## src/rtl/ahb_pkg.sv

```systemverilog
// Shared AHB-Lite encodings and the initiator FSM state type.
package ahb_pkg;

  localparam logic [1:0] HTRANS_IDLE   = 2'b00;
  localparam logic [1:0] HTRANS_BUSY   = 2'b01;
  localparam logic [1:0] HTRANS_NONSEQ = 2'b10;
  localparam logic [1:0] HTRANS_SEQ    = 2'b11;

  localparam logic [2:0] HBURST_SINGLE = 3'b000;
  localparam logic [2:0] HBURST_INCR   = 3'b001;

  localparam logic [2:0] HSIZE_BYTE = 3'b000;
  localparam logic [2:0] HSIZE_HALF = 3'b001;
  localparam logic [2:0] HSIZE_WORD = 3'b010;

  localparam logic HRESP_OKAY  = 1'b0;
  localparam logic HRESP_ERROR = 1'b1;

  // Non-cacheable, non-bufferable, privileged data access.
  localparam logic [3:0] HPROT_DEFAULT = 4'b0011;

  typedef enum logic [1:0] {
    ST_IDLE,
    ST_ADDR,
    ST_DATA,
    ST_ERR
  } state_t;

endpackage

```

## src/rtl/ahb_lite_master_if.sv

```systemverilog
// Command, response and AHB-Lite bus signals of the initiator, with both views.
interface ahb_lite_master_if #(
  parameter int ADDR_W = 32,
  parameter int DATA_W = 32,
  parameter int LEN_W  = 4
);
  logic              cmd_valid;
  logic              cmd_ready;
  logic [ADDR_W-1:0] cmd_addr;
  logic              cmd_write;
  logic [DATA_W-1:0] cmd_wdata;
  logic [2:0]        cmd_size;
  logic [LEN_W-1:0]  cmd_len;

  logic              rsp_valid;
  logic [DATA_W-1:0] rsp_rdata;
  logic              rsp_err;
  logic              rsp_last;

  logic [ADDR_W-1:0] HADDR;
  logic [1:0]        HTRANS;
  logic              HWRITE;
  logic [2:0]        HSIZE;
  logic [2:0]        HBURST;
  logic [3:0]        HPROT;
  logic              HMASTLOCK;
  logic [DATA_W-1:0] HWDATA;
  logic [DATA_W-1:0] HRDATA;
  logic              HREADY;
  logic              HRESP;

  modport master (
    input  cmd_valid, cmd_addr, cmd_write, cmd_wdata, cmd_size, cmd_len,
    output cmd_ready,
    output rsp_valid, rsp_rdata, rsp_err, rsp_last,
    output HADDR, HTRANS, HWRITE, HSIZE, HBURST, HPROT, HMASTLOCK, HWDATA,
    input  HRDATA, HREADY, HRESP
  );

  modport slave (
    output cmd_valid, cmd_addr, cmd_write, cmd_wdata, cmd_size, cmd_len,
    input  cmd_ready,
    input  rsp_valid, rsp_rdata, rsp_err, rsp_last,
    input  HADDR, HTRANS, HWRITE, HSIZE, HBURST, HPROT, HMASTLOCK, HWDATA,
    output HRDATA, HREADY, HRESP
  );
endinterface

```

## src/rtl/ahb_master_addr_gen.sv

```systemverilog
// Next-beat address, 1KB boundary NONSEQ/SEQ select and remaining-beat counter.
module ahb_master_addr_gen
  import ahb_pkg::*;
#(
  parameter int ADDR_W = 32,
  parameter int LEN_W  = 4
) (
  input  logic              clk,
  input  logic              rst_n,
  input  logic              i_load,
  input  logic              i_write,
  input  logic [LEN_W-1:0]  i_len,
  input  logic              i_advance,
  input  logic [ADDR_W-1:0] i_addr,
  input  logic [2:0]        i_size,
  output logic [ADDR_W-1:0] o_next_addr,
  output logic [1:0]        o_next_trans,
  output logic              o_last
);
  logic [LEN_W-1:0]  r_cnt;
  logic [ADDR_W-1:0] w_incr;

  assign w_incr       = {{(ADDR_W-1){1'b0}}, 1'b1} << i_size;
  assign o_next_addr  = i_addr + w_incr;
  // Crossing into a new 1KB page restarts the burst with a NONSEQ beat.
  assign o_next_trans = (o_next_addr[9:0] == 10'd0) ? HTRANS_NONSEQ : HTRANS_SEQ;
  assign o_last       = (r_cnt == '0);

  // NOTE: sequential state uses non-blocking assignments so every flop samples pre-edge values.
  always_ff @(posedge clk or negedge rst_n) begin
    if (!rst_n) begin
      r_cnt <= '0;
    end else if (i_load) begin
      r_cnt <= i_write ? '0 : i_len;
    end else if (i_advance && (r_cnt != '0)) begin
      r_cnt <= r_cnt - LEN_W'(1);
    end
  end

endmodule

```

## src/rtl/ahb_lite_master.sv

```systemverilog
// AHB-Lite initiator: valid/ready commands in, pipelined AHB transfers out, per-beat responses back.
module ahb_lite_master
  import ahb_pkg::*;
#(
  parameter int ADDR_W = 32,
  parameter int DATA_W = 32,
  parameter int LEN_W  = 4
) (
  input logic               HCLK,
  input logic               HRESETn,
  ahb_lite_master_if.master bus
);
  state_t            r_state;
  logic              r_cmd_ready;
  logic              r_dp_act;
  logic [ADDR_W-1:0] r_haddr;
  logic [1:0]        r_htrans;
  logic              r_hwrite;
  logic [2:0]        r_hsize;
  logic [2:0]        r_hburst;
  logic [DATA_W-1:0] r_hwdata;
  logic [DATA_W-1:0] r_wdata_hold;
  logic              r_rsp_valid;
  logic [DATA_W-1:0] r_rsp_rdata;
  logic              r_rsp_err;
  logic              r_rsp_last;

  logic [ADDR_W-1:0] w_next_addr;
  logic [1:0]        w_next_trans;
  logic              w_last;
  logic              w_accept;
  logic              w_in_dphase;
  logic              w_err_now;
  logic              w_abort;
  logic              w_advance;

  assign w_accept    = (r_state == ST_IDLE) && bus.cmd_valid;
  assign w_in_dphase = ((r_state == ST_ADDR) && r_dp_act) || (r_state == ST_DATA);
  assign w_err_now   = w_in_dphase && (bus.HRESP == HRESP_ERROR);
  // A one-cycle ERROR and the second cycle of a two-cycle ERROR both end the command.
  assign w_abort     = bus.HREADY && (w_err_now || (r_state == ST_ERR));
  assign w_advance   = (r_state == ST_ADDR) && bus.HREADY && !w_err_now && !w_last;

  ahb_master_addr_gen #(
    .ADDR_W (ADDR_W),
    .LEN_W  (LEN_W)
  ) u_addr_gen (
    .clk          (HCLK),
    .rst_n        (HRESETn),
    .i_load       (w_accept),
    .i_write      (bus.cmd_write),
    .i_len        (bus.cmd_len),
    .i_advance    (w_advance),
    .i_addr       (r_haddr),
    .i_size       (r_hsize),
    .o_next_addr  (w_next_addr),
    .o_next_trans (w_next_trans),
    .o_last       (w_last)
  );

  always_ff @(posedge HCLK or negedge HRESETn) begin
    if (!HRESETn) begin
      r_state      <= ST_IDLE;
      r_cmd_ready  <= 1'b1;
      r_dp_act     <= 1'b0;
      r_haddr      <= '0;
      r_htrans     <= HTRANS_IDLE;
      r_hwrite     <= 1'b0;
      r_hsize      <= '0;
      r_hburst     <= HBURST_SINGLE;
      r_hwdata     <= '0;
      r_wdata_hold <= '0;
      r_rsp_valid  <= 1'b0;
      r_rsp_rdata  <= '0;
      r_rsp_err    <= 1'b0;
      r_rsp_last   <= 1'b0;
    end else begin
      r_rsp_valid <= 1'b0;
      r_rsp_err   <= 1'b0;
      r_rsp_last  <= 1'b0;

      if (w_abort) begin
        r_htrans    <= HTRANS_IDLE;
        r_dp_act    <= 1'b0;
        r_rsp_valid <= 1'b1;
        r_rsp_err   <= 1'b1;
        r_rsp_last  <= 1'b1;
        r_rsp_rdata <= '0;
        r_cmd_ready <= 1'b1;
        r_state     <= ST_IDLE;
      end else if (w_err_now) begin
        // First ERROR cycle: cancel the pending address phase right away.
        r_htrans <= HTRANS_IDLE;
        r_dp_act <= 1'b0;
        r_state  <= ST_ERR;
      end else begin
        unique case (r_state)
          ST_IDLE: begin
            if (bus.cmd_valid) begin
              r_cmd_ready  <= 1'b0;
              r_dp_act     <= 1'b0;
              r_haddr      <= bus.cmd_addr;
              r_htrans     <= HTRANS_NONSEQ;
              r_hwrite     <= bus.cmd_write;
              r_hsize      <= bus.cmd_size;
              r_hburst     <= (bus.cmd_write || (bus.cmd_len == '0)) ? HBURST_SINGLE : HBURST_INCR;
              r_wdata_hold <= bus.cmd_wdata;
              r_state      <= ST_ADDR;
            end
          end
          ST_ADDR: begin
            if (bus.HREADY) begin
              // Only reads are ever pipelined behind another beat.
              if (r_dp_act) begin
                r_rsp_valid <= 1'b1;
                r_rsp_rdata <= bus.HRDATA;
              end
              if (r_hwrite) r_hwdata <= r_wdata_hold;
              r_dp_act <= 1'b1;
              if (w_last) begin
                r_htrans <= HTRANS_IDLE;
                r_state  <= ST_DATA;
              end else begin
                r_haddr  <= w_next_addr;
                r_htrans <= w_next_trans;
              end
            end
          end
          ST_DATA: begin
            if (bus.HREADY) begin
              r_rsp_valid <= 1'b1;
              r_rsp_last  <= 1'b1;
              r_rsp_rdata <= r_hwrite ? '0 : bus.HRDATA;
              r_cmd_ready <= 1'b1;
              r_state     <= ST_IDLE;
            end
          end
          ST_ERR: ;
        endcase
      end
    end
  end

  assign bus.cmd_ready = r_cmd_ready;
  assign bus.rsp_valid = r_rsp_valid;
  assign bus.rsp_rdata = r_rsp_rdata;
  assign bus.rsp_err   = r_rsp_err;
  assign bus.rsp_last  = r_rsp_last;
  assign bus.HADDR     = r_haddr;
  assign bus.HTRANS    = r_htrans;
  assign bus.HWRITE    = r_hwrite;
  assign bus.HSIZE     = r_hsize;
  assign bus.HBURST    = r_hburst;
  assign bus.HPROT     = HPROT_DEFAULT;
  assign bus.HMASTLOCK = 1'b0;
  assign bus.HWDATA    = r_hwdata;

endmodule

```

## src/flat_wrapper.sv

```systemverilog
// flat-port wrapper written by rule: the top's interface ports become plain ports
module ahb_lite_master_flat import ahb_pkg::*;
#(
  parameter int ADDR_W = 32,
  parameter int DATA_W = 32,
  parameter int LEN_W  = 4
)
  (HCLK, HRESETn, bus_cmd_valid, bus_cmd_addr, bus_cmd_write, bus_cmd_wdata, bus_cmd_size, bus_cmd_len, bus_cmd_ready, bus_rsp_valid, bus_rsp_rdata, bus_rsp_err, bus_rsp_last, bus_HADDR, bus_HTRANS, bus_HWRITE, bus_HSIZE, bus_HBURST, bus_HPROT, bus_HMASTLOCK, bus_HWDATA, bus_HRDATA, bus_HREADY, bus_HRESP);
  ahb_lite_master_if #(.ADDR_W(ADDR_W), .DATA_W(DATA_W), .LEN_W(LEN_W)) bus_i ();
  input logic HCLK;
  input logic HRESETn;
  input wire logic [$bits(bus_i.cmd_valid)-1:0] bus_cmd_valid;
  input wire logic [$bits(bus_i.cmd_addr)-1:0] bus_cmd_addr;
  input wire logic [$bits(bus_i.cmd_write)-1:0] bus_cmd_write;
  input wire logic [$bits(bus_i.cmd_wdata)-1:0] bus_cmd_wdata;
  input wire logic [$bits(bus_i.cmd_size)-1:0] bus_cmd_size;
  input wire logic [$bits(bus_i.cmd_len)-1:0] bus_cmd_len;
  output wire logic [$bits(bus_i.cmd_ready)-1:0] bus_cmd_ready;
  output wire logic [$bits(bus_i.rsp_valid)-1:0] bus_rsp_valid;
  output wire logic [$bits(bus_i.rsp_rdata)-1:0] bus_rsp_rdata;
  output wire logic [$bits(bus_i.rsp_err)-1:0] bus_rsp_err;
  output wire logic [$bits(bus_i.rsp_last)-1:0] bus_rsp_last;
  output wire logic [$bits(bus_i.HADDR)-1:0] bus_HADDR;
  output wire logic [$bits(bus_i.HTRANS)-1:0] bus_HTRANS;
  output wire logic [$bits(bus_i.HWRITE)-1:0] bus_HWRITE;
  output wire logic [$bits(bus_i.HSIZE)-1:0] bus_HSIZE;
  output wire logic [$bits(bus_i.HBURST)-1:0] bus_HBURST;
  output wire logic [$bits(bus_i.HPROT)-1:0] bus_HPROT;
  output wire logic [$bits(bus_i.HMASTLOCK)-1:0] bus_HMASTLOCK;
  output wire logic [$bits(bus_i.HWDATA)-1:0] bus_HWDATA;
  input wire logic [$bits(bus_i.HRDATA)-1:0] bus_HRDATA;
  input wire logic [$bits(bus_i.HREADY)-1:0] bus_HREADY;
  input wire logic [$bits(bus_i.HRESP)-1:0] bus_HRESP;
  assign bus_i.cmd_valid = bus_cmd_valid;
  assign bus_i.cmd_addr = bus_cmd_addr;
  assign bus_i.cmd_write = bus_cmd_write;
  assign bus_i.cmd_wdata = bus_cmd_wdata;
  assign bus_i.cmd_size = bus_cmd_size;
  assign bus_i.cmd_len = bus_cmd_len;
  assign bus_cmd_ready = bus_i.cmd_ready;
  assign bus_rsp_valid = bus_i.rsp_valid;
  assign bus_rsp_rdata = bus_i.rsp_rdata;
  assign bus_rsp_err = bus_i.rsp_err;
  assign bus_rsp_last = bus_i.rsp_last;
  assign bus_HADDR = bus_i.HADDR;
  assign bus_HTRANS = bus_i.HTRANS;
  assign bus_HWRITE = bus_i.HWRITE;
  assign bus_HSIZE = bus_i.HSIZE;
  assign bus_HBURST = bus_i.HBURST;
  assign bus_HPROT = bus_i.HPROT;
  assign bus_HMASTLOCK = bus_i.HMASTLOCK;
  assign bus_HWDATA = bus_i.HWDATA;
  assign bus_i.HRDATA = bus_HRDATA;
  assign bus_i.HREADY = bus_HREADY;
  assign bus_i.HRESP = bus_HRESP;
  ahb_lite_master #(.ADDR_W(ADDR_W), .DATA_W(DATA_W), .LEN_W(LEN_W)) u_core (.HCLK(HCLK), .HRESETn(HRESETn), .bus(bus_i));
endmodule
```

## config.mk

```make
export PLATFORM = asap7
export DESIGN_NAME = ahb_lite_master_flat
export DESIGN_NICKNAME = d
export VERILOG_FILES = /design/src/rtl/ahb_pkg.sv /design/src/rtl/ahb_lite_master_if.sv /design/src/rtl/ahb_master_addr_gen.sv /design/src/rtl/ahb_lite_master.sv /design/src/flat_wrapper.sv
export SDC_FILE = /design/constraint.sdc
export NUM_CORES = 1
export LEC_CHECK = 0
export CORE_MARGIN = 0.75
export CORE_UTILIZATION = 30
export CORNER = TC
export CTS_BUF_LIST = BUFx4_ASAP7_75t_R BUFx8_ASAP7_75t_R BUFx16f_ASAP7_75t_R
export DETAILED_ROUTE_END_ITERATION = 8
export DONT_BUFFER_PORTS = 1
export SLEW_MARGIN = 40
export SYNTH_ARGS = -nofsm -noshare
export SYNTH_HDL_FRONTEND = slang
export SYNTH_SLANG_ARGS = --single-unit
```

## constraint.sdc

```tcl
# times in ps, capacitances in fF
create_clock -name HCLK -period 1220 [get_ports HCLK]
set_input_delay 183 -clock HCLK [delete_from_list [all_inputs] [get_ports HCLK]]
set_output_delay 183 -clock HCLK [all_outputs]
set_load 2 [all_outputs]
```

==> summary.md, run 1 <==
| Metric | Value |
|---|---|
| Setup slack after layout | `about 620 ps` |
| Crit path top cell by count | `OR3x1` |
| Static Leak | `84.0 nW` |
| Cell Pwr Density | `between 6000 and 7000 mW/mm^2` |
| Clock transition at path regs | `about 15 ps` |
| I/O pin total | `between 200 and 250` |
| WL M4 | `325 microns` |
| Fin crit share | `0.490` |
| First-pass GRT wire length | `roughly 4.0 mm` |
| Top-area cell type share of the netlist area | `0.489` |
| Post-synth ARST share | `1.00` |
| Placed wire-length estimate | `a little under 2 mm` |
| Comb power frac | `0.438` |
| Flop2flop setup slack | `around 620 ps` |
| Least-Margin Pin Slew | `approximately 150 ps` |
| Synth top area cells | `DFFASRHQNx1 49%, AO21x1 7.3%, INVx1 4.6%` |
| Clk root buf | `BUFx4` |
| Clock Skew | `9.11 ps` |
| Vias/cell | `around 7.2` |
| Finished Core Util | `0.350` |
| Critical path cell sequence | `INVx1, OR3x1, OR2x2, FAx1, OA211x2, AOI22x1, AO32x1, AO21x1, OR3x1, OA211x2, OR3x1` |
| Die X | `around 21 microns` |
| Final WL | `roughly 2.7 mm` |
| Max Root-Sink Buffers | `2` |
| H-Tree Depth | `4` |
| Per-cell routed wire length | `between 2 and 2.5 microns` |
| CP endpoint kind | `flip-flop` |
| RSZ-0062 raised after global routing | `no` |
| Die area | `around 440 sq um` |
| Hold slack | `a little under 50 ps` |
| Number of global-route vias before repair | `between 6000 and 7000` |
| Sequential share of power | `0.356` |
| Sequential area share after synthesis | `0.489` |
| Switching Power | `between 0.3 and 0.4 mW` |
| Worst EP required | `1319 ps` |
| Clk network pwr share | `0.206` |
| M2 WL | `~920 microns` |
| Std-Cell Rows | `a little over 70` |
| Router iterations before antenna repair | `4` |
| Ant diodes | `0` |
| Total of max-cap violations | `0` |
| Most common cell after layout, fill and taps aside | `TIEHIx1` |
| Most frequent cells in the layout | `148 x TIEHIx1, 146 x DFFASRHQNx1, 120 x INVx1` |
| CTS resizes | `0` |
| Power Total | `around 0.85 mW` |
| Clock insertion delay at the later pin of the skew report | `~110 ps` |
| CP Class | `reg -> reg` |
| Synth Flop Type | `DFFASRHQNx1` |
| R2R Path Start | `u_core.bus.HSIZE[2]$_DFFE_PN0P_` |
| Leading area contributor after synthesis | `DFFASRHQNx1` |
| Synthesized area | `113 sq um` |
| CP delay by family, top | `compound AO/OA/AOI/OAI gates` |
| Iter 0 DRT Violations | `roughly 220` |
| ANT nets after route | `0` |
| CP max stage delay | `about 100 ps` |
| # DRC | `0` |
| Sink Count | `146` |
| YS warnings | `1` |
| Maximum VDD drop | `about 1400 uV` |
| Ratio of cells with drive above 1 in the final layout | `0.170` |
| Crit path buf inv count | `1` |
| Largest net degree at the start of global routing | `about 150` |
| M3 wire len | `around 1.2 mm` |
| Levels on crit path | `11` |
| Int Pwr | `0.516 mW` |
| Count of different cell masters after synthesis | `38` |
| Die height | `around 21 microns` |
| Setup-failing EPs final | `0` |
| Aggregate global routing overflow | `0` |
| Reg-to-reg endpoint | `u_core.bus.HADDR[26]$_DFFE_PN0P_` |
| Cts hold-fix bufs | `0` |
| DR vias | `a little under 8000` |
| Nets | `between 1000 and 1500` |
| Hold WC Path Type | `in -> async` |
| Setup slack at placement | `634 ps` |
| IO buf count | `0` |
| Mean post-synth cell area | `between 0.1 and 0.15 sq um` |
| Worst EP arrival | `about 700 ps` |
| Gp weighted congestion | `0.568` |
| GRT Util Overall | `0.0736` |
| Switching share of power | `0.392` |
| Area added between synthesis and finish | `14.9%` |
| CTS Buf Count | `17` |
| Synth Register Bits | `~150` |
| Reg2reg path depth | `11` |
| Status | `finished clean` |
| CP max stage cell | `DFFASRHQNx1` |
| F_max | `about 1700 MHz` |
| Setup Buffers After CTS | `0` |
| Minimum clock period | `between 500 and 600 ps` |
| Startpoint Class | `flip-flop` |
| Syn Inst Count | `approximately 800` |
| CORE AREA | `around 370 sq um` |
| Final Hold Vio Count | `0` |
| Setup TNS | `0 ps` |
| CP max FO | `19` |
| Worst slew margin relative to its limit | `0.529` |
| Max-slew violations | `0` |
| Starting Density | `0.305` |
| TritonCTS clock tree | `built` |
## per-layer routing
layer / up-vias / GRT usage / part of all wire
M7: - / 0 / 0
M6: 0 / 0 / 0
M5: 0 / 0.0373 / 0.075
M4: 155 / 0.0368 / 0.12
M3: 530 / 0.137 / 0.46
M2: 4322 / 0.155 / 0.35
M1: 2781 / - / -
## worst max-delay path by stage
stage | slack, ps | end | from
2_1_floorplan | 684 | u_core.bus.HADDR[16]$_DFFE_PN0P_ | u_core.bus.HSIZE[1]$_DFFE_PN0P_
3_3_place_gp | 639 | u_core.bus.HADDR[26]$_DFFE_PN0P_ | u_core.bus.HSIZE[0]$_DFFE_PN0P_
3_5_place_dp | 634 | u_core.bus.HADDR[26]$_DFFE_PN0P_ | u_core.bus.HSIZE[2]$_DFFE_PN0P_
4_1_cts | 629 | u_core.bus.HADDR[26]$_DFFE_PN0P_ | u_core.bus.HSIZE[2]$_DFFE_PN0P_
5_1_grt | 606 | u_core.bus.HADDR[26]$_DFFE_PN0P_ | u_core.bus.HSIZE[0]$_DFFE_PN0P_
6_report | 622 | u_core.bus.HADDR[26]$_DFFE_PN0P_ | u_core.bus.HSIZE[2]$_DFFE_PN0P_
## layout make-up
class,instances,area [sq um]
clock buffer,19,5.58
tap,142,4.14
tie,153,6.69
fill,1730,242
inverter,122,5.37
sequential,146,55.3
timing repair buffer,19,3.51
clock inverter,13,1.46
multi-input combinational,468,48.0
## Yosys cell counts (3+ instances only)
master	count
DFFASRHQNx1	146
INVx1	120
AO21x1	95
BUFx2	51
NAND2x1	50
OA21x2	50
OR3x1	40
NOR2x1	37
AO22x1	35
AND3x1	25
OR4x1	22
AND2x2	16
XNOR2x2	15
AOI22x1	12
OAI21x1	12
OA211x2	11
OR2x2	9
AOI21x1	7
OAI22x1	7
BUFx3	5
OR5x1	4
AND5x1	3
AO32x1	3
## sequential cells by signal (all words and copies together), names as in the netlist
name and count:
u_core.bus.cmd_ready 1, u_core.bus.HTRANS 2, u_core.bus.HBURST 1, u_core.u_addr_gen.r_cnt 4
u_core.r_state 2, u_core.bus.rsp_rdata 32, u_core.bus.HADDR 32, u_core.bus.HWDATA 32
u_core.bus.rsp_err 1, u_core.bus.rsp_last 1, u_core.r_wdata_hold 32, u_core.r_dp_act 1
u_core.bus.HSIZE 3, u_core.bus.HWRITE 1, u_core.bus.rsp_valid 1
## worst reg2reg max path, stage delays in order (launching register included)
cell and delay [ps]:
DFFASRHQNx1 103, INVx1 54, OR3x1 47, OR2x2 33
FAx1 43, OA211x2 41, AOI22x1 14, AO32x1 47
AO21x1 78, OR3x1 63, OA211x2 38, OR3x1 27
## through the flow
| stage | instance area (sq um) | std cells |
|---|---|---|
| after detailed placement | 122 | 1047 |
| final | 130 | 1082 |
| after floorplan | 120 | 947 |
| after global routing | 130 | 1082 |
| after CTS | 129 | 1079 |
| after global placement | 120 | 1034 |
## logic make-up (layout without fill, tap and decap cells)
group	after synthesis	after routing	share of synthesized area
adders and majority gates	1	1	0.00180
other	2	153	0.000773
xor gates and xnor gates	16	16	0.0227
DFF	146	146	0.489
buffers and inverters	180	173	0.0864
AOI/OAI and AO/OA	239	239	0.229
and+or+nand+nor	212	212	0.171
## power groups by stage
stage | clock network [mW] | registers [mW] | logic, mW
global route | 0.183 | 0.307 | 0.392
CTS | 0.178 | 0.302 | 0.368
detailed placement | 0 | 0.305 | 0.367
floorplan | 0 | 0.287 | 0.340
finish | 0.175 | 0.302 | 0.372
global placement | 0 | 0.304 | 0.353
Power figures use the tool's default switching activity.
==> run 2, diff against run 1 <==
==> constraint.sdc (replaced) <==
# times in ps, capacitances in fF
create_clock -name HCLK -period 500 [get_ports HCLK]
set_input_delay 75 -clock HCLK [delete_from_list [all_inputs] [get_ports HCLK]]
set_output_delay 75 -clock HCLK [all_outputs]
set_load 2 [all_outputs]
==> run 2 against run 1 <==
Die area is the same. Clock power grew 140%. Via count grew 14%. Critical path depth grew 3. Register-to-register slack lost 600 ps. Sequential power grew 140%. Routed wire length grew 9.1%. Final area grew 15%. Maximum frequency grew 25%. Setup slack lost 600 ps. Hold slack lost 45 ps. Utilization grew 5.1 points. Largest cell class unchanged.
==> summary.md, run 2 (synthesis gave the netlist of run 1 again) <==
| Metric | Value |
|---|---|
| Setup slack after layout | `20.2 ps (-602 ps)` |
| Aggregate global routing overflow | `0 (unchanged)` |
| Final instance area | `149 sq um (+15%)` |
| Critical path cell sequence | `INVx3, OR3x1, OR2x2, FAx1, OA211x2, AOI22x1, AO32x2, AO21x1, BUFx6f, OR4x1, OAI22x1, BUFx2, AOI22x1, BUFx2` |
| Cell Pwr Density | `14800 mW/mm^2 (+130%)` |
| Ant diodes | `0 (unchanged)` |
| Max-slew violations | `0 (unchanged)` |
| Final cell count without fillers | `1339 (+24%)` |
| Reg2reg path depth | `14 (+3)` |
| Power Total | `2.21 mW (+160%)` |
| H-Tree Depth | `4 (unchanged)` |
| Largest net degree at the start of global routing | `147 (unchanged)` |
| Per-cell routed wire length | `2.17 microns (-12%)` |
| # DRC | `0 (unchanged)` |
| IO buf count | `0 (unchanged)` |
| Sink Count | `146 (unchanged)` |
| Router iterations before antenna repair | `4 (unchanged)` |
| Gp weighted congestion | `0.554 (-2.5%)` |
| Fin crit share | `0.960 (+0.470)` |
| Worst Setup SP | `u_core.bus.HSIZE[2]$_DFFE_PN0P_` |
| Vias/cell | `6.60 (-8.2%)` |
| M3 wire len | `1.41 mm (+16%)` |
| Worst EP required | `604 ps (-715 ps)` |
| ANT nets after route | `0 (unchanged)` |
| Minimum clock period | `480 ps (-118 ps)` |
| Static Leak | `100 nW (+20%)` |
| Die area | `438 sq um (unchanged)` |
| Nets | `1294 (+25%)` |
| Flop2flop setup slack | `20 ps (-602 ps)` |
| Final WL | `2.91 mm (+9.1%)` |
| Setup slack at placement | `22.3 ps (-611 ps)` |
| GRT Util Overall | `0.0795 (+0.00595)` |
| Ratio of cells with drive above 1 in the final layout | `0.350 (+0.180)` |
| Placed inst area | `122 sq um (-0.25%)` |
| Hold WC Path Type | `in -> async` |
| First-pass GRT wire length | `4.37 mm (+10%)` |
| Final Hold Vio Count | `0 (unchanged)` |
| Highest routed layer | `M5` |
| CP endpoint kind | `flip-flop` |
| CP Class | `reg -> reg` |
| Placed wire-length estimate | `1.83 mm (-4.8%)` |
| Startpoint Class | `flip-flop` |
| TritonCTS clock tree | `built` |
| Reg-to-reg endpoint | `u_core.bus.HADDR[18]$_DFFE_PN0P_` |
| Most frequent cells in the layout | `249 x BUFx2, 148 x TIEHIx1, 146 x DFFASRHQNx1` |
| Status | `finished clean` |
| Post-placement cell count | `1052 (+0.48%)` |
| Most common cell after layout, fill and taps aside | `BUFx2` |
| Least-Margin Pin Slew | `184 ps (+33.0 ps)` |
| Critical Path Sink | `u_core.bus.HADDR[18]$_DFFE_PN0P_` |
| Finished Core Util | `0.401 (+0.0509)` |
| Die height | `20.9 microns (unchanged)` |
| Area added between synthesis and finish | `31.6%` |
| M2 WL | `1.04 mm (+13%)` |
| Hold slack | `5.12 ps (-44.6 ps)` |
| CTS Buf Count | `17 (unchanged)` |
| Clock transition at path regs | `15 ps (about the same)` |
| RSZ-0062 raised after global routing | `no` |
| Total of max-cap violations | `0 (unchanged)` |
| CP max stage cell | `DFFASRHQNx1` |
| I/O pin total | `223 (unchanged)` |
| CP max FO | `19 (unchanged)` |
| Maximum VDD drop | `3760 uV (+160%)` |
| Iter 0 DRT Violations | `214 (-4.5%)` |
| Max Root-Sink Buffers | `2 (unchanged)` |
| WL M4 | `288 microns (-11%)` |
| Starting Density | `0.305 (unchanged)` |
| CORE AREA | `372 sq um (unchanged)` |
| Setup-failing EPs final | `0 (unchanged)` |
| Setup TNS | `0 ps (unchanged)` |
| Worst EP arrival | `584 ps (-113 ps)` |
| F_max | `2080 MHz (+25%)` |
| Clock Skew | `16.3 ps (+7.16 ps)` |
| CP max stage delay | `66 ps (-37 ps)` |
| Worst slew margin relative to its limit | `0.426 (-0.103)` |
| Number of global-route vias before repair | `8068 (+17%)` |
| R2R Path Start | `u_core.bus.HSIZE[2]$_DFFE_PN0P_` |
| Die X | `20.9 microns (unchanged)` |
| Clk root buf | `BUFx4` |
| DR vias | `8844 (+14%)` |
| Clock insertion delay at the later pin of the skew report | `116 ps (+5 ps)` |
| Std-Cell Rows | `71 (unchanged)` |
-- run 2: worst min path at each step --
stage	startpoint	to	slack, ps	cells after the start
global route	bus_cmd_wdata[15]	u_core.r_wdata_hold[15]$_DFFE_PN0P_	0.004	3
global placement	HRESETn	u_core.bus.HSIZE[1]$_DFFE_PN0P_	58	0
CTS	bus_HRDATA[19]	u_core.bus.rsp_rdata[19]$_DFFE_PN0P_	-3	3
finish	HRESETn	u_core.bus.rsp_err$_DFF_PN0_	5	3
floorplan	HRESETn	u_core.bus.cmd_ready$_DFFE_PN1P_	48	0
detailed placement	HRESETn	u_core.bus.HSIZE[1]$_DFFE_PN0P_	58	0
-- run 2: area by class of cell --
cell class              count  area [sq um]
tie cells                 153          6.69
clock buffers              17          5.23
repair buffers            276          21.6
flip-flops and latches    146          55.3
clock inverters            15          2.57
multi-input cells         468          48.0
well taps                 142          4.14
fillers                  1744           223
inverters                 122          5.42
-- run 2: metal layers --
layer,GRT usage,up-vias
M7,0,-
M6,0,0
M5,0.0322,0
M4,0.0278,156
M3,0.159,586
M2,0.172,4807
M1,-,3295
-- run 2: what timing repair did --
action,4_1_cts,5_1_grt
endpoints found under the hold margin,249,72
setup buffers,0,3
endpoints found under the setup margin,0,4
hold buffers,218,32
-- run 2: critical path: cells and delay by family (launching register included) --
kind | cells | cell delay, ps
flops | 1 | 66
fa+ha+maj | 1 | 43
simple gates | 3 | 115
compound gates | 6 | 152
buf+inv | 4 | 92
-- run 2: power breakdown --
part	internal, mW	switching, mW
clock network	0.246	0.180
registers	0.592	0.126
logic	0.507	0.561
